**config.mk**
```make
export PLATFORM = ihp-sg13g2
export DESIGN_NAME = spi_flash_wb_reader
export DESIGN_NICKNAME = d
export VERILOG_FILES = /design/src/rtl/spi_flash_pkg.sv /design/src/rtl/spi_flash_shifter.sv /design/src/rtl/spi_flash_wb_reader.sv
export SDC_FILE = /design/constraint.sdc
export NUM_CORES = 1
export LEC_CHECK = 0
export BUFFER_PORTS_ARGS = -buffer_cell sg13g2_buf_2
export CORE_MARGIN = 24
export CORE_UTILIZATION = 30
export DETAILED_ROUTE_END_ITERATION = 8
export PLACE_DENSITY_LB_ADDON = 0.1
export SLEW_MARGIN = 20
export SYNTH_ARGS = -nofsm -noshare
export SYNTH_HDL_FRONTEND = slang
export SYNTH_SLANG_ARGS = --single-unit
```
**constraint.sdc**
```tcl
create_clock -name clk_i -period 2.5 [get_ports clk_i]
set_input_delay 0.25 -clock clk_i [delete_from_list [all_inputs] [get_ports clk_i]]
set_output_delay 0.25 -clock clk_i [all_outputs]
set_load 0.02 [all_outputs]
```
**src/rtl/spi_flash_pkg.sv**
```systemverilog
// Shared types and constants for the SPI boot-flash Wishbone reader.
package spi_flash_pkg;

    typedef enum logic [2:0] {
        IDLE,
        CS_SETUP,
        SHIFT,
        CS_HOLD,
        ACK,
        ERR
    } state_e;

    localparam int         FRAME_BITS     = 64;
    localparam int         DATA_BITS      = 32;
    localparam logic [7:0] DEFAULT_OPCODE = 8'h03;

    // Flash streams bytes in address order; the bus word is little-endian.
    function automatic logic [31:0] swap_bytes(input logic [31:0] w);
        return {w[7:0], w[15:8], w[23:16], w[31:24]};
    endfunction

endpackage

```
**src/rtl/spi_flash_shifter.sv**
```systemverilog
// SPI mode-0 frame engine: chip-select setup phase, then 64 bits out MSB first
// while the last 32 bits in are collected.
module spi_flash_shifter
    import spi_flash_pkg::*;
#(
    parameter int CLK_DIV = 2
) (
    input  logic                  clk_i,
    input  logic                  rst_n_i,
    input  logic                  start_i,
    input  logic                  abort_i,
    input  logic [FRAME_BITS-1:0] tx_word_i,
    input  logic                  miso_i,
    output logic                  setup_done_o,
    output logic                  done_o,
    output logic [DATA_BITS-1:0]  rx_word_o,
    output logic                  sclk_o,
    output logic                  mosi_o
);

    localparam int               DIV_W      = (CLK_DIV > 1) ? $clog2(CLK_DIV) : 1;
    localparam logic [DIV_W-1:0] DIV_RELOAD = DIV_W'(CLK_DIV - 1);
    localparam logic [6:0]       LAST_BIT   = 7'(FRAME_BITS - 1);
    localparam logic [6:0]       FIRST_RX   = 7'(FRAME_BITS - DATA_BITS);

    logic                  busy_q, busy_d;
    logic                  setup_q, setup_d;
    logic                  sclk_q, sclk_d;
    logic [DIV_W-1:0]      div_q, div_d;
    logic [6:0]            bit_q, bit_d;
    logic [FRAME_BITS-1:0] tx_q, tx_d;
    logic [DATA_BITS-1:0]  rx_q, rx_d;
    logic                  tick;

    assign tick      = (div_q == '0);
    assign sclk_o    = sclk_q;
    assign mosi_o    = tx_q[FRAME_BITS-1];
    assign rx_word_o = rx_q;

    always_ff @(posedge clk_i) begin
        if (!rst_n_i) begin
            busy_q  <= 1'b0;
            setup_q <= 1'b0;
            sclk_q  <= 1'b0;
            div_q   <= '0;
            bit_q   <= '0;
            tx_q    <= '0;
            rx_q    <= '0;
        end else begin
            busy_q  <= busy_d;
            setup_q <= setup_d;
            sclk_q  <= sclk_d;
            div_q   <= div_d;
            bit_q   <= bit_d;
            tx_q    <= tx_d;
            rx_q    <= rx_d;
        end
    end

    // Every phase (setup, low, high) lasts CLK_DIV cycles; the divider reloads on each change.
    always_comb begin
        busy_d       = busy_q;
        setup_d      = setup_q;
        sclk_d       = sclk_q;
        div_d        = div_q;
        bit_d        = bit_q;
        tx_d         = tx_q;
        rx_d         = rx_q;
        setup_done_o = 1'b0;
        done_o       = 1'b0;

        if (abort_i) begin
            busy_d  = 1'b0;
            setup_d = 1'b0;
            sclk_d  = 1'b0;
            div_d   = DIV_RELOAD;
            bit_d   = '0;
            tx_d    = '0;
        end else if (start_i) begin
            busy_d  = 1'b1;
            setup_d = 1'b1;
            sclk_d  = 1'b0;
            div_d   = DIV_RELOAD;
            bit_d   = '0;
            tx_d    = tx_word_i;
            rx_d    = '0;
        end else if (busy_q) begin
            if (!tick) begin
                div_d = div_q - DIV_W'(1);
            end else begin
                div_d = DIV_RELOAD;
                if (setup_q) begin
                    setup_d      = 1'b0;
                    setup_done_o = 1'b1;
                end else if (!sclk_q) begin
                    sclk_d = 1'b1;
                    if (bit_q >= FIRST_RX) begin
                        rx_d = {rx_q[DATA_BITS-2:0], miso_i};
                    end
                end else begin
                    sclk_d = 1'b0;
                    tx_d   = {tx_q[FRAME_BITS-2:0], 1'b0};
                    if (bit_q == LAST_BIT) begin
                        busy_d = 1'b0;
                        done_o = 1'b1;
                    end else begin
                        bit_d = bit_q + 7'd1;
                    end
                end
            end
        end
    end

endmodule

```
**src/rtl/spi_flash_wb_reader.sv**
```systemverilog
// Read-only Wishbone classic slave mapping the SPI boot flash; each read is one
// READ frame returning a little-endian word, writes are answered with err.
module spi_flash_wb_reader
    import spi_flash_pkg::*;
#(
    parameter int         CLK_DIV     = 2,
    parameter int         FLASH_AW    = 24,
    parameter logic [7:0] READ_OPCODE = DEFAULT_OPCODE
) (
    input  logic        clk_i,
    input  logic        rst_n_i,
    input  logic [31:0] wb_adr_i,
    input  logic [31:0] wb_dat_i,
    input  logic [3:0]  wb_sel_i,
    input  logic        wb_we_i,
    input  logic        wb_cyc_i,
    input  logic        wb_stb_i,
    output logic [31:0] wb_dat_o,
    output logic        wb_ack_o,
    output logic        wb_err_o,
    output logic        spi_cs_n_o,
    output logic        spi_sclk_o,
    output logic        spi_mosi_o,
    input  logic        spi_miso_i
);

    state_e                state_q, state_d;
    logic                  cs_n_q, cs_n_d;
    logic [31:0]           dat_q, dat_d;
    logic                  start, abort, setup_done, shift_done;
    logic [DATA_BITS-1:0]  rx_word;
    logic [FRAME_BITS-1:0] tx_word;
    logic                  unused_inputs;

    assign tx_word       = {READ_OPCODE, wb_adr_i[FLASH_AW-1:2], 2'b00, 32'h0};
    assign unused_inputs = ^{wb_dat_i, wb_sel_i, wb_adr_i[31:FLASH_AW], wb_adr_i[1:0]};

    spi_flash_shifter #(
        .CLK_DIV (CLK_DIV)
    ) u_shifter (
        .clk_i        (clk_i),
        .rst_n_i      (rst_n_i),
        .start_i      (start),
        .abort_i      (abort),
        .tx_word_i    (tx_word),
        .miso_i       (spi_miso_i),
        .setup_done_o (setup_done),
        .done_o       (shift_done),
        .rx_word_o    (rx_word),
        .sclk_o       (spi_sclk_o),
        .mosi_o       (spi_mosi_o)
    );

    always_ff @(posedge clk_i) begin
        if (!rst_n_i) begin
            state_q <= IDLE;
            cs_n_q  <= 1'b1;
            dat_q   <= '0;
        end else begin
            state_q <= state_d;
            cs_n_q  <= cs_n_d;
            dat_q   <= dat_d;
        end
    end

    // A master dropping cyc mid-frame abandons the transfer without any response.
    always_comb begin
        state_d = state_q;
        dat_d   = dat_q;
        start   = 1'b0;
        abort   = 1'b0;

        case (state_q)
            IDLE: begin
                if (wb_cyc_i && wb_stb_i) begin
                    if (wb_we_i) begin
                        state_d = ERR;
                    end else begin
                        state_d = CS_SETUP;
                        start   = 1'b1;
                    end
                end
            end
            CS_SETUP: begin
                if (!wb_cyc_i) begin
                    state_d = IDLE;
                    abort   = 1'b1;
                end else if (setup_done) begin
                    state_d = SHIFT;
                end
            end
            SHIFT: begin
                if (!wb_cyc_i) begin
                    state_d = IDLE;
                    abort   = 1'b1;
                end else if (shift_done) begin
                    state_d = CS_HOLD;
                end
            end
            CS_HOLD: begin
                state_d = ACK;
                dat_d   = swap_bytes(rx_word);
            end
            ACK:     state_d = IDLE;
            ERR:     state_d = IDLE;
            default: state_d = IDLE;
        endcase

        cs_n_d = !((state_d == CS_SETUP) || (state_d == SHIFT));
    end

    assign spi_cs_n_o = cs_n_q;
    assign wb_dat_o   = dat_q;
    assign wb_ack_o   = (state_q == ACK) && wb_cyc_i;
    assign wb_err_o   = (state_q == ERR) && wb_cyc_i;

endmodule

```
---- Word-level counts from Yosys, hierarchy flattened ----
Index checks and enable logic that the tools add are counted.
W data, S select, Z words.
storage, ports and cells
  bits in registers ....................... 109
  bits of input ports ..................... 74
  output and inout bits ................... 37
  logic and storage cells ................. 98
cells by class
  eq/ne operators ......................... 11
  magnitude comparators ................... 1
  bitwise operators ....................... 5
  mux-type cells .......................... 49
  add/sub/neg operators ................... 2
  reductions and logical operators ........ 19
operators by type and width
  operator               number
  $mux W58               5
  $mux W32               6
  $mux W1                31
  $mux W3                6
  $pmux W3 S4            1
  $eq A3 B2 Y1 const B   3
  $reduce_and A4 Y1      2
  $add A7 B1 Y7 const B  1
  $eq A7 B6 Y1 const B   1
  $ge A7 B6 Y1 const B   1
  $eq A3 B1 Y1 const B   2
  $eq A3 B3 Y1 const B   2
  $ne A2 B2 Y1 const B   3
  $reduce_and A6 Y1      1
  $reduce_bool A2 Y1     3
  $not A1 Y1             5
  $reduce_and A5 Y1      1
  $reduce_or A2 Y1       2
  $logic_and A1 B1 Y1    3
  $logic_not A3 Y1       1
  $reduce_and A3 Y1      1
  $reduce_bool A3 Y1     1
  $reduce_or A3 Y1       1
  $reduce_and A2 Y1      1
  other kinds (3)        3

---- Logic depth before layout (Yosys ltp) ----
Gate-level depths: netlist (run 1).
  depth after elaboration ................. 14
  mapped depth ............................ 8
  mapped depth without buffers ............ 5

---- Hierarchy ----
Synthesis (run 1) repeated with hierarchy kept, for this count alone.
unflattened totals
  cell total of the unflattened synthesis .. 804
  area total of the unflattened synthesis .. 13,885.5 um2
by module, submodules not included
  module               instances  area an instance (um2)  cells each  seq. area each (um2)
  spi_flash_shifter    1          10,476.3                632         5,241.8
  spi_flash_wb_reader  1          3,409.2                 172         1,763.6

---- Worst setup path before layout (run 1) ----
No wires, ideal clock.
  kind .................................... input to register
  from .................................... input wb_cyc_i
  to ...................................... register u_shifter.rx_q[10] (netlist: u_shifter.rx_word_o[10])
  library setup time ...................... 0.119 ns
  arrival time ............................ 1.036 ns
  cell stages on the path ................. 7
  path slack .............................. 1.345 ns
  data required time ...................... 2.381 ns
  path through ............................ nor2b_2 -> nand3_1 -> a221oi_1 -> buf_2 -> nor2_2 -> buf_8 -> a21o_1
on the way
  word-level cells in the longest chain between the ends .. 5
  elaborated cells on any way between the ends .. 13
  those cells by class .................... eq/ne: 3; mux: 5; bitwise: 1; reduce/logical: 4
ends and longest elaborated chain
  item                                                                 RTL line                   RTL
  from (decl)                                                          spi_flash_wb_reader.sv:16  input logic wb_cyc_i,
  $logic_and A1 B1 Y1                                                  spi_flash_wb_reader.sv:75  if (wb_cyc_i && wb_stb_i) begin
  $mux W1                                                              spi_flash_wb_reader.sv:75
  $mux W1                                                              spi_flash_wb_reader.sv:73  case (state_q)
  $ne A2 B2 Y1 (no line) / $reduce_bool A2 Y1 (equally long branches)  n/a
  $reduce_and A6 Y1 (no line)                                          n/a
  to (signal assigned)                                                 spi_flash_shifter.sv:56    rx_q <= rx_d;
  to (decl)                                                            spi_flash_shifter.sv:32    logic [DATA_BITS-1:0] rx_q, rx_d;
Parallel ways exist; a longest one is shown, timed or not.
A chain may end at the register's enable or synchronous reset.

---- Final worst setup path (run 1) ----
  from .................................... register state_q[1]
  to ...................................... register u_shifter.rx_q[4] (netlist: u_shifter.rx_word_o[4])
on the way
  word-level cells in the longest chain between the ends .. 5
  elaborated cells on any way between the ends .. 14
  those cells by class .................... eq/ne: 5; mux: 3; bitwise: 1; reduce/logical: 5
ends and longest elaborated chain
  item                                                 RTL line                   RTL
  from (decl)                                          spi_flash_wb_reader.sv:27  state_e state_q, state_d;
  from (signal assigned)                               spi_flash_wb_reader.sv:60  state_q <= state_d;
  $eq A3 B2 Y1 / $eq A3 B1 Y1 (equally long branches)  spi_flash_wb_reader.sv:73
  $reduce_or A2 Y1 (no line)                           n/a
  $mux W1                                              n/a
  $not A1 Y1 (no line)                                 n/a
  $reduce_and A6 Y1 (no line)                          n/a
Parallel ways exist; a longest one is shown, timed or not.

==> results of run 1 <==
[placed cells by master, fill, tap and decap left out]
| cell | instances |
|---|---|
| sg13g2_xnor2_1 | 3 |
| sg13g2_inv_1 | 40 |
| sg13g2_nor3_1 | 61 |
| sg13g2_a21oi_2 | 1 |
| sg13g2_nand2_1 | 53 |
| sg13g2_a22oi_1 | 1 |
| sg13g2_buf_16 | 16 |
| sg13g2_o21ai_1 | 42 |
| sg13g2_nor4_1 | 1 |
| sg13g2_a21oi_1 | 47 |
| sg13g2_or4_1 | 2 |
| sg13g2_and3_1 | 4 |
| sg13g2_buf_8 | 1 |
| sg13g2_or3_1 | 1 |
| sg13g2_and2_1 | 2 |
| sg13g2_or2_1 | 2 |
| sg13g2_nand3_1 | 5 |
| sg13g2_nand2b_1 | 7 |
| sg13g2_tiehi | 109 |
| sg13g2_nand3b_1 | 1 |
| sg13g2_a21o_1 | 32 |
| sg13g2_a221oi_1 | 2 |
| sg13g2_nor2_2 | 2 |
| sg13g2_mux2_1 | 21 |
| sg13g2_buf_1 | 48 |
| sg13g2_nor2_1 | 55 |
| sg13g2_nor2b_1 | 3 |
| sg13g2_dfrbpq_1 | 109 |
| sg13g2_buf_2 | 65 |
| sg13g2_nor2b_2 | 1 |
| sg13g2_nand4_1 | 2 |
| sg13g2_xor2_1 | 1 |
[state kept, by name, indices dropped and copies added (netlist names), 3 cells and up]
signal               cells
u_shifter.rx_word_o     32
state_q                  3
u_shifter.bit_q          7
wb_dat_o                32
u_shifter.tx_q          30
[kinds of logic after synthesis]
logic type | share of synthesized area
xor+xnor | 0.00621
compound gates | 0.136
mux | 0.0408
flops | 0.572
other cells | 0.000777
buf+inv | 0.0649
simple gates | 0.180
[stage by stage]
| step | cells | hold WS [ns] | power [uW] | util | setup slack (ns) |
|---|---|---|---|---|---|
| after floorplan | 650 | 0.266 | 2500 | - | 1.35 |
| after global placement | 720 | 0.280 | 2540 | 0.348 | 0.576 |
| after detailed placement | 720 | 0.283 | 2540 | 0.348 | 0.558 |
| after CTS | 740 | 0.0894 | 4040 | 0.373 | 0.698 |
| after global routing | 740 | 0.0924 | 4130 | 0.373 | 0.534 |
| final | 740 | 0.123 | 3990 | 0.373 | 0.759 |
[critical path: stages, from the launching register on]
cell	delay [ns]
sg13g2_dfrbpq_1	0.22
sg13g2_nor2b_2	0.13
sg13g2_nand3_1	0.17
sg13g2_a221oi_1	0.41
sg13g2_nor2_2	0.20
sg13g2_buf_1	0.17
sg13g2_buf_1	0.17
sg13g2_a21o_1	0.15
[worst paths after layout]
kind,cells past startpoint,to
hold / removal,3,u_shifter.tx_q[34]
setup reg to reg,7,u_shifter.rx_word_o[4]
hold reg to reg,2,u_shifter.bit_q[6]
setup / recovery,7,u_shifter.rx_word_o[4]
[report_power, final]
group,internal (uW),total (uW),switching (uW)
combinational,42.5,120,77.0
clock,962,1470,510
sequential,2390,2400,9.06
[routing by layer]
layer | GRT usage | routed length, um | up-vias
Metal5 | 0 | 0 | -
Metal1 | - | - | 2184
Metal3 | 0.0805 | 7870 | 10
Metal2 | 0.114 | 9390 | 1701
Metal4 | 0 | 41 | 0
[final cells by class]
cell class,instances,area [sq um],area share
sequential,109,5340,0.467
multi-input combinational,352,3390,0.297
timing repair buffer,113,938,0.0821
tie,109,791,0.0692
clock buffer,17,749,0.0656
inverter,37,201,0.0176
clock inverter,3,16.3,0.00143
==> results_tabular.tex, run 1 <==
\begin{tabular}{lr}
\hline
Metric & Value \\
\hline
\multicolumn{2}{l}{\textbf{Min path}} \\
Classification of the worst-slack hold path & input pin to flop \\
Worst min-delay path startpoint & wb\_adr\_i[2] \\
\multicolumn{2}{l}{\textbf{Logic synthesis}} \\
Per-instance average area after synthesis & 17.2 sq um \\
Largest cells by area after synthesis & sg13g2\_dfrbpq\_1, sg13g2\_nor3\_1, sg13g2\_a21oi\_1 \\
Main flop type after synthesis & sg13g2\_dfrbpq\_1 \\
Portion of synthesized cell area occupied by the leading cell type & 0.572 \\
Sequential cell area fraction in the yosys report & 0.572 \\
Distinct cell type count of the synthesized netlist & 32 \\
Most common cell in the synthesized netlist & sg13g2\_dfrbpq\_1 \\
Synth Cell Area & approximately 9300 sq um \\
Count of yosys warnings during synthesis & 1 \\
Post-synthesis sequential element count & 109 \\
Most instantiated cells after synthesis & sg13g2\_dfrbpq\_1, sg13g2\_nor3\_1, sg13g2\_nor2\_1 \\
Post-Syn Instances & between 500 and 600 \\
Largest area contributor in the netlist & sg13g2\_dfrbpq\_1 \\
\multicolumn{2}{l}{\textbf{Timing}} \\
Final critical path time including I/O delays and setup & 1.74 ns \\
Setup Skew & 0.00483 ns \\
Max Clock Freq & between 500 and 600 MHz \\
Final clock period utilization by the worst path & 0.696 \\
Setup TNS & 0 ns \\
Final hold viol count & 0 \\
Setup repair after global routing missed its margin & no \\
Slew at the pin with the worst max-slew slack & 0.449 ns \\
Max\_slew headroom & 0.821 \\
Number of endpoints failing setup at the final stage & 0 \\
Pins over their fanout limit & 1 \\
Number of slew-limit violations in the final report & 0 \\
\multicolumn{2}{l}{\textbf{Setup path}} \\
Type of element launching the critical path & flop \\
Required time of the critical path & approximately 2.7 ns \\
Endpoint arrival time on the critical path & 1.92 ns \\
Worst reg2reg setup slack & about 0.76 ns \\
Start of the worst register-to-register path & state\_q[1] \\
Critical path origin & state\_q[1] \\
Endpoint type of the worst setup path & flop \\
Worst-path fanout max & 8 \\
Worst Path Class, Setup & flop to flop \\
\multicolumn{2}{l}{\textbf{Detailed routing}} \\
Post-Route WL & 17.3 mm \\
1st-pass router iterations & 3 \\
Initial DRC count & 126 \\
Drt via density & 5.26 \\
Routed via count & roughly 3900 \\
Antenna Violating Nets Remaining & 0 \\
Remaining DRCs & 0 \\
Wirelength per Cell & 23.4 um \\
\multicolumn{2}{l}{\textbf{Run}} \\
Max-cap check violation count & 0 \\
\multicolumn{2}{l}{\textbf{Power and ir drop}} \\
Leakage component of the power & about 1.2 uW \\
Maximum vdd drop & 6.93 mV \\
Pwr dens & 349 nW/um\^{}2 \\
\multicolumn{2}{l}{\textbf{Global routing}} \\
Via count of the first global-routing pass & 4338 \\
Global Route Usage Sum & 0.0478 \\
Maximum number of pins on one net before global-route repair & 17 \\
Initial antenna violation count & 0 \\
Overflow after GRT & 0 \\
Wire length of the first global-routing pass & 27.8 mm \\
\multicolumn{2}{l}{\textbf{Floorplan}} \\
Die X-Extent & 224 um \\
Total number of placement rows & 46 \\
Area of the die & 50400 sq um \\
Ports placed on the boundary & between 100 and 150 \\
Effective utilization at floorplan & 0.305 \\
Die H & 224 um \\
Tap cell instance count & 0 \\
Total core area & 30600 sq um \\
\multicolumn{2}{l}{\textbf{Placed design}} \\
Global placer's final weighted congestion & 0.497 \\
Half-perimeter wire length of the detailed placement result & 13.3 mm \\
Cell area after placement & 10700 sq um \\
Number of port buffers & 64 \\
\multicolumn{2}{l}{\textbf{Clocking}} \\
Number of buffers on the longest clock path & 2 \\
Clock input transition at the sequential cells of the worst setup and hold paths & 0.03 ns \\
Clk sink count & about 110 \\
Later-pin clock latency in the skew report & roughly 0.30 ns \\
Clock Root Buffer & sg13g2\_buf\_8 \\
H-tree depth & 4 \\
Cells resized by post-CTS repair & 0 \\
Clock buffers created by TritonCTS & 17 \\
Count of hold-fix buffers inserted at cts & 0 \\
TritonCTS clock tree & done \\
Buffer count from post-CTS setup fixing & 0 \\
\multicolumn{2}{l}{\textbf{Cells and area}} \\
Fraction of layout instances using a drive strength above 1 & 0.116 \\
Area of all placed cells without fillers & 11400 sq um \\
Diode insertion count for antenna repair & 0 \\
Number of nets in the finished design & 813 \\
Post-synthesis to final-layout area growth & 22.3\% \\
Count of filler cells inserted in the layout & around 2000 \\
\multicolumn{2}{l}{\textbf{Status}} \\
Result of the run & finished with violations \\
Violations in the final reports & fanout limit \\
\hline
\end{tabular}
No activity file was read; power rests on OpenSTA's default activity.
==> run 2: changes to the inputs <==
==> constraint.sdc (replaced) <==
create_clock -name clk_i -period 1.7 [get_ports clk_i]
set_input_delay 0.17 -clock clk_i [delete_from_list [all_inputs] [get_ports clk_i]]
set_output_delay 0.17 -clock clk_i [all_outputs]
set_load 0.02 [all_outputs]
==> results_tabular.tex, run 2 (synthesis gave the netlist of run 1 again) <==
\begin{tabular}{lr}
\hline
Metric & Value \\
\hline
\multicolumn{2}{l}{\textbf{Clocking}} \\
Clock input transition at the sequential cells of the worst setup and hold paths & around 0.030 ns \\
Clk sink count & 109 \\
Clock buffers created by TritonCTS & 17 \\
Cells resized by post-CTS repair & 0 \\
Number of buffers on the longest clock path & 2 \\
Buffer count from post-CTS setup fixing & 0 \\
Clock Root Buffer & sg13g2\_buf\_8 \\
Later-pin clock latency in the skew report & about 0.3 ns \\
TritonCTS clock tree & done \\
Count of hold-fix buffers inserted at cts & 0 \\
H-tree depth & 4 \\
\multicolumn{2}{l}{\textbf{Detailed routing}} \\
Metal3 Routed Length & about 7.5 mm \\
Remaining DRCs & 0 \\
Post-Route WL & about 17 mm \\
1st-pass router iterations & 4 \\
Wirelength per Cell & 22.8 um \\
Routed wire length on Metal4 & between 50 and 60 um \\
Drt via density & 5.26 \\
Antenna Violating Nets Remaining & 0 \\
Initial DRC count & 125 \\
Routed via count & 3913 \\
Metal2 wire length & 9.43 mm \\
\multicolumn{2}{l}{\textbf{Setup path}} \\
Dominant delay contributor by cell family on the critical path & simple AND/OR/NAND/NOR gates \\
Number of cell instances on the worst register-to-register path & 7 \\
Most used cell along the critical path & sg13g2\_buf\_1 \\
Start of the worst register-to-register path & state\_q[0] \\
Endpoint arrival time on the critical path & 1.61 ns \\
Worst-path fanout max & 8 \\
Critical path origin & state\_q[0] \\
Peak per-stage delay on the critical path & about 0.24 ns \\
Worst reg2reg setup slack & 0.28 ns \\
Worst path slowest cell & sg13g2\_dfrbpq\_1 \\
Type of element launching the critical path & flop \\
Worst flop-to-flop path endpoint & u\_shifter.rx\_word\_o[26] \\
CP Cell Sequence & buf\_1 > nor2\_1 > nand4\_1 > a21oi\_2 > buf\_1 > nor3\_1 > a21o\_1 \\
Buffers plus inverters on the worst setup path & 2 \\
Endpoint type of the worst setup path & flop \\
Depth of the critical timing path with buffers and inverters included & 7 \\
Required time of the critical path & 1.89 ns \\
Worst Path Class, Setup & flop to flop \\
\multicolumn{2}{l}{\textbf{Timing}} \\
Pins over their fanout limit & 1 \\
Slew at the pin with the worst max-slew slack & 0.378 ns \\
Setup repair after global routing missed its margin & no \\
Setup TNS & 0 ns \\
Final clock period utilization by the worst path & 0.837 \\
Max\_slew headroom & 0.849 \\
Max Clock Freq & roughly 700 MHz \\
Number of slew-limit violations in the final report & 0 \\
Final critical path time including I/O delays and setup & between 1 and 1.5 ns \\
Setup Skew & roughly 0.0034 ns \\
Final hold viol count & 0 \\
Setup slack of the critical path after layout & 0.277 ns \\
Number of endpoints failing setup at the final stage & 0 \\
Min Hold Slack & between 0.04 and 0.05 ns \\
\multicolumn{2}{l}{\textbf{Min path}} \\
Worst min-delay path startpoint & wb\_adr\_i[2] \\
Hold endpoint & u\_shifter.tx\_q[34] \\
Worst hold stages & 3 \\
Classification of the worst-slack hold path & input pin to flop \\
\multicolumn{2}{l}{\textbf{Run}} \\
Max-cap check violation count & 0 \\
\multicolumn{2}{l}{\textbf{Placed design}} \\
Number of port buffers & 64 \\
Number of cells after detailed placement & 724 \\
Worst setup slack after placement & around 0.28 ns \\
Global placer's final weighted congestion & 0.497 \\
Half-perimeter wire length of the detailed placement result & 13.0 mm \\
Cell area after placement & 10700 sq um \\
\multicolumn{2}{l}{\textbf{Cells and area}} \\
Number of nets in the finished design & 817 \\
Commonest non-fill, non-tap cells in the layout & sg13g2\_dfrbpq\_1, sg13g2\_tiehi, sg13g2\_buf\_2 \\
Non-Filler Instances & 744 \\
Area of all placed cells without fillers & approximately 11000 sq um \\
Count of filler cells inserted in the layout & slightly below 2000 \\
Post-synthesis to final-layout area growth & 22.6\% \\
Diode insertion count for antenna repair & 0 \\
Fraction of layout instances using a drive strength above 1 & 0.117 \\
\multicolumn{2}{l}{\textbf{Global routing}} \\
Wire length of the first global-routing pass & 27.0 mm \\
Overflow after GRT & 0 \\
Maximum number of pins on one net before global-route repair & 17 \\
Initial antenna violation count & 0 \\
Via count of the first global-routing pass & 4242 \\
Global Route Usage Sum & 0.0466 \\
\multicolumn{2}{l}{\textbf{Status}} \\
Result of the run & finished with violations \\
Violations in the final reports & fanout limit \\
\multicolumn{2}{l}{\textbf{Power and ir drop}} \\
Pwr dens & between 500 and 600 nW/um\^{}2 \\
Power share of the clock group & 0.368 \\
Net Sw Frac & 0.148 \\
Leakage component of the power & approximately 1.2 uW \\
Part of the total power dissipated in sequential elements & 0.602 \\
Internal Pwr Total & about 5000 uW \\
Maximum vdd drop & 11.1 mV \\
Combinational fraction of design power & 0.030 \\
Net switching power figure & 865 uW \\
\multicolumn{2}{l}{\textbf{Floorplan}} \\
Total core area & 30600 sq um \\
Total number of placement rows & between 40 and 50 \\
Die H & 224 um \\
Effective utilization at floorplan & 0.305 \\
Tap cell instance count & 0 \\
Ports placed on the boundary & 111 \\
Die X-Extent & 224 um \\
Area of the die & 50400 sq um \\
\hline
\end{tabular}
-- run 2: changes by cell type in the layout (fill, tap and decap cells not counted), sizes merged --
cell / change
buf: +4
-- run 2: metrics by stage --
| step | utilization | total power [uW] |
|---|---|---|
| detailed placement | 0.349 | 3730 |
| CTS | 0.374 | 5920 |
| finish | 0.374 | 5860 |
| global route | 0.374 | 6050 |
| floorplan | - | 3680 |
| global placement | 0.349 | 3730 |
-- run 2: power by group through the flow --
stage	combinational, uW	sequential [uW]	clock, uW
after global routing	203	3530	2320
after global placement	174	3560	0
after detailed placement	174	3560	0
after floorplan	122	3560	0
after CTS	175	3530	2220
final	176	3530	2150
-- run 2: per-layer routing --
metal | part of all wire | vias to the layer above | GRT usage
Metal5 | 0 | - | 0
Metal4 | 0.0034 | 0 | 0
Metal3 | 0.44 | 20 | 0.0741
Metal2 | 0.56 | 1691 | 0.117
Metal1 | - | 2202 | -
-- run 2: area by class of cell --
type / instances / area [sq um] / share of cell area
Tie cell: 109 / 791 / 0.0691
Inverter: 37 / 201 / 0.0176
Timing Repair Buffer: 117 / 969 / 0.0846
Sequential cell: 109 / 5340 / 0.466
Multi-Input combinational cell: 352 / 3390 / 0.296
Clock buffer: 17 / 749 / 0.0654
Clock inverter: 3 / 16.3 / 0.00143
-- run 2: worst max path at each step --
stage                              end  slack, ns
2_1_floorplan       u_shifter.tx_q[38]       0.60
3_3_place_gp    u_shifter.rx_word_o[9]       0.29
3_5_place_dp   u_shifter.rx_word_o[28]       0.28
4_1_cts        u_shifter.rx_word_o[26]       0.28
5_1_grt        u_shifter.rx_word_o[29]       0.13
6_report       u_shifter.rx_word_o[26]       0.28
-- run 2: tightest hold or removal path, delay by kind of cell --
family | cells | cell delay [ns]
AO/OA/AOI/OAI | 1 | 0.05
buffers and inverters | 1 | 0.06
AND/OR/NAND/NOR | 1 | 0.04
==> run 3: changes to the inputs <==
==> constraint.sdc (replaced) <==
create_clock -name clk_i -period 1.5 [get_ports clk_i]
set_input_delay 0.15 -clock clk_i [delete_from_list [all_inputs] [get_ports clk_i]]
set_output_delay 0.15 -clock clk_i [all_outputs]
set_load 0.02 [all_outputs]
==> results_tabular.tex, run 3 (synthesis gave the netlist of run 1 again) <==
\begin{tabular}{lr}
\hline
Metric & Value \\
\hline
\multicolumn{2}{l}{\textbf{Floorplan}} \\
Area of the die & about 50000 sq um \\
Ports placed on the boundary & 111 \\
Die X-Extent & 224 um \\
Total number of placement rows & 46 \\
Effective utilization at floorplan & 0.305 \\
Total core area & 30600 sq um \\
Tap cell instance count & 0 \\
Die H & 224 um \\
\multicolumn{2}{l}{\textbf{Timing}} \\
Max\_slew headroom & 0.890 \\
Setup repair after global routing missed its margin & no \\
Min Hold Slack & around 0.036 ns \\
Pins over their fanout limit & 1 \\
Setup Skew & between 0.006 and 0.007 ns \\
Final critical path time including I/O delays and setup & 1.33 ns \\
Number of endpoints failing setup at the final stage & 0 \\
Slew at the pin with the worst max-slew slack & about 0.28 ns \\
Number of slew-limit violations in the final report & 0 \\
Final clock period utilization by the worst path & 0.885 \\
Max Clock Freq & 753 MHz \\
Setup TNS & 0 ns \\
Final hold viol count & 0 \\
\multicolumn{2}{l}{\textbf{Detailed routing}} \\
Antenna Violating Nets Remaining & 0 \\
Routed via count & a little under 4000 \\
Post-Route WL & 16.9 mm \\
Initial DRC count & between 100 and 150 \\
Routed wire length on Metal4 & 32 um \\
Metal3 Routed Length & 7.51 mm \\
Drt via density & 5.19 \\
Wirelength per Cell & 22.5 um \\
1st-pass router iterations & 4 \\
Remaining DRCs & 0 \\
Metal2 wire length & 9.36 mm \\
\multicolumn{2}{l}{\textbf{Cells and area}} \\
Diode insertion count for antenna repair & 0 \\
Non-Filler Instances & 750 \\
Commonest non-fill, non-tap cells in the layout & sg13g2\_dfrbpq\_1, sg13g2\_tiehi, sg13g2\_buf\_2 \\
Post-synthesis to final-layout area growth & 23.6\% \\
Fraction of layout instances using a drive strength above 1 & 0.127 \\
Number of nets in the finished design & 823 \\
\multicolumn{2}{l}{\textbf{Clocking}} \\
Clock input transition at the sequential cells of the worst setup and hold paths & 0.03 ns \\
TritonCTS clock tree & done \\
Cells resized by post-CTS repair & 0 \\
Number of buffers on the longest clock path & 2 \\
Count of hold-fix buffers inserted at cts & 1 \\
Clk sink count & 109 \\
Later-pin clock latency in the skew report & 0.30 ns \\
Clock Root Buffer & sg13g2\_buf\_8 \\
H-tree depth & 4 \\
Clock buffers created by TritonCTS & 17 \\
Buffer count from post-CTS setup fixing & 0 \\
\multicolumn{2}{l}{\textbf{Power and ir drop}} \\
Net Sw Frac & 0.146 \\
Power share of the clock group & 0.367 \\
Pwr dens & 574 nW/um\^{}2 \\
Internal Pwr Total & 5660 uW \\
Part of the total power dissipated in sequential elements & 0.603 \\
Net switching power figure & about 970 uW \\
Leakage component of the power & around 1.2 uW \\
Combinational fraction of design power & 0.031 \\
Maximum vdd drop & around 6.6 mV \\
\multicolumn{2}{l}{\textbf{Setup path}} \\
Required time of the critical path & 1.68 ns \\
Critical path origin & state\_q[1] \\
Type of element launching the critical path & flop \\
Endpoint arrival time on the critical path & 1.51 ns \\
Start of the worst register-to-register path & state\_q[1] \\
Worst-path fanout max & 8 \\
Worst Path Class, Setup & flop to flop \\
Endpoint type of the worst setup path & flop \\
Worst reg2reg setup slack & 0.17 ns \\
\multicolumn{2}{l}{\textbf{Placed design}} \\
Number of port buffers & 64 \\
Half-perimeter wire length of the detailed placement result & 13.3 mm \\
Global placer's final weighted congestion & about 0.50 \\
Number of cells after detailed placement & 729 \\
\multicolumn{2}{l}{\textbf{Run}} \\
Max-cap check violation count & 0 \\
\multicolumn{2}{l}{\textbf{Global routing}} \\
Maximum number of pins on one net before global-route repair & 17 \\
Wire length of the first global-routing pass & 27.3 mm \\
Overflow after GRT & 0 \\
Global Route Usage Sum & 0.0467 \\
Initial antenna violation count & 0 \\
Via count of the first global-routing pass & 4296 \\
\multicolumn{2}{l}{\textbf{Status}} \\
Result of the run & finished with violations \\
Violations in the final reports & fanout limit \\
\multicolumn{2}{l}{\textbf{Min path}} \\
Classification of the worst-slack hold path & input pin to flop \\
Worst min-delay path startpoint & wb\_adr\_i[22] \\
\hline
\end{tabular}
[run 3: layout make-up]
type | instances | area (sq um)
clock buffers | 17 | 749
clock inverters | 3 | 16.3
fillers | 1977 | 19100
inverters | 37 | 201
multi-input cells | 352 | 3390
flip-flops and latches | 109 | 5340
tie cells | 109 | 791
repair buffers | 123 | 1060
[run 3: stage by stage]
stage	instance area (sq um)	power, uW	setup slack [ns]	util
after CTS	11500	6710	0.154	0.377
after global placement	10800	4230	0.125	0.351
after global routing	11500	6860	0.0364	0.377
final	11500	6630	0.172	0.377
after detailed placement	10800	4230	0.131	0.351
after floorplan	10100	4170	0.396	-
[run 3: metal layers]
layer | share of wire | global-route usage
Metal2 | 0.55 | 0.114
Metal3 | 0.44 | 0.0768
Metal4 | 0.0019 | 0
Metal5 | 0 | 0
[run 3: critical path: stages, from the launching register on]
cell,delay (ns)
sg13g2_dfrbpq_1,0.24
sg13g2_nor2b_2,0.13
sg13g2_nand3_1,0.16
sg13g2_a221oi_1,0.22
sg13g2_buf_1,0.21
sg13g2_buf_1,0.19
sg13g2_a21oi_1,0.06
[run 3: worst paths after layout]
kind	cells past startpoint	endpoint
worst max register to register	6	u_shifter.tx_q[61]
worst min-delay path	3	u_shifter.tx_q[54]
worst max-delay path	6	u_shifter.tx_q[61]
worst min register to register	2	u_shifter.bit_q[6]
[run 3: power by group through the flow]
stage	sequential [uW]	combinational, uW	clock, uW
after global routing	4000	235	2630
after floorplan	4030	139	0
after CTS	3990	204	2510
after global placement	4030	201	0
after detailed placement	4030	201	0
final	4000	203	2430
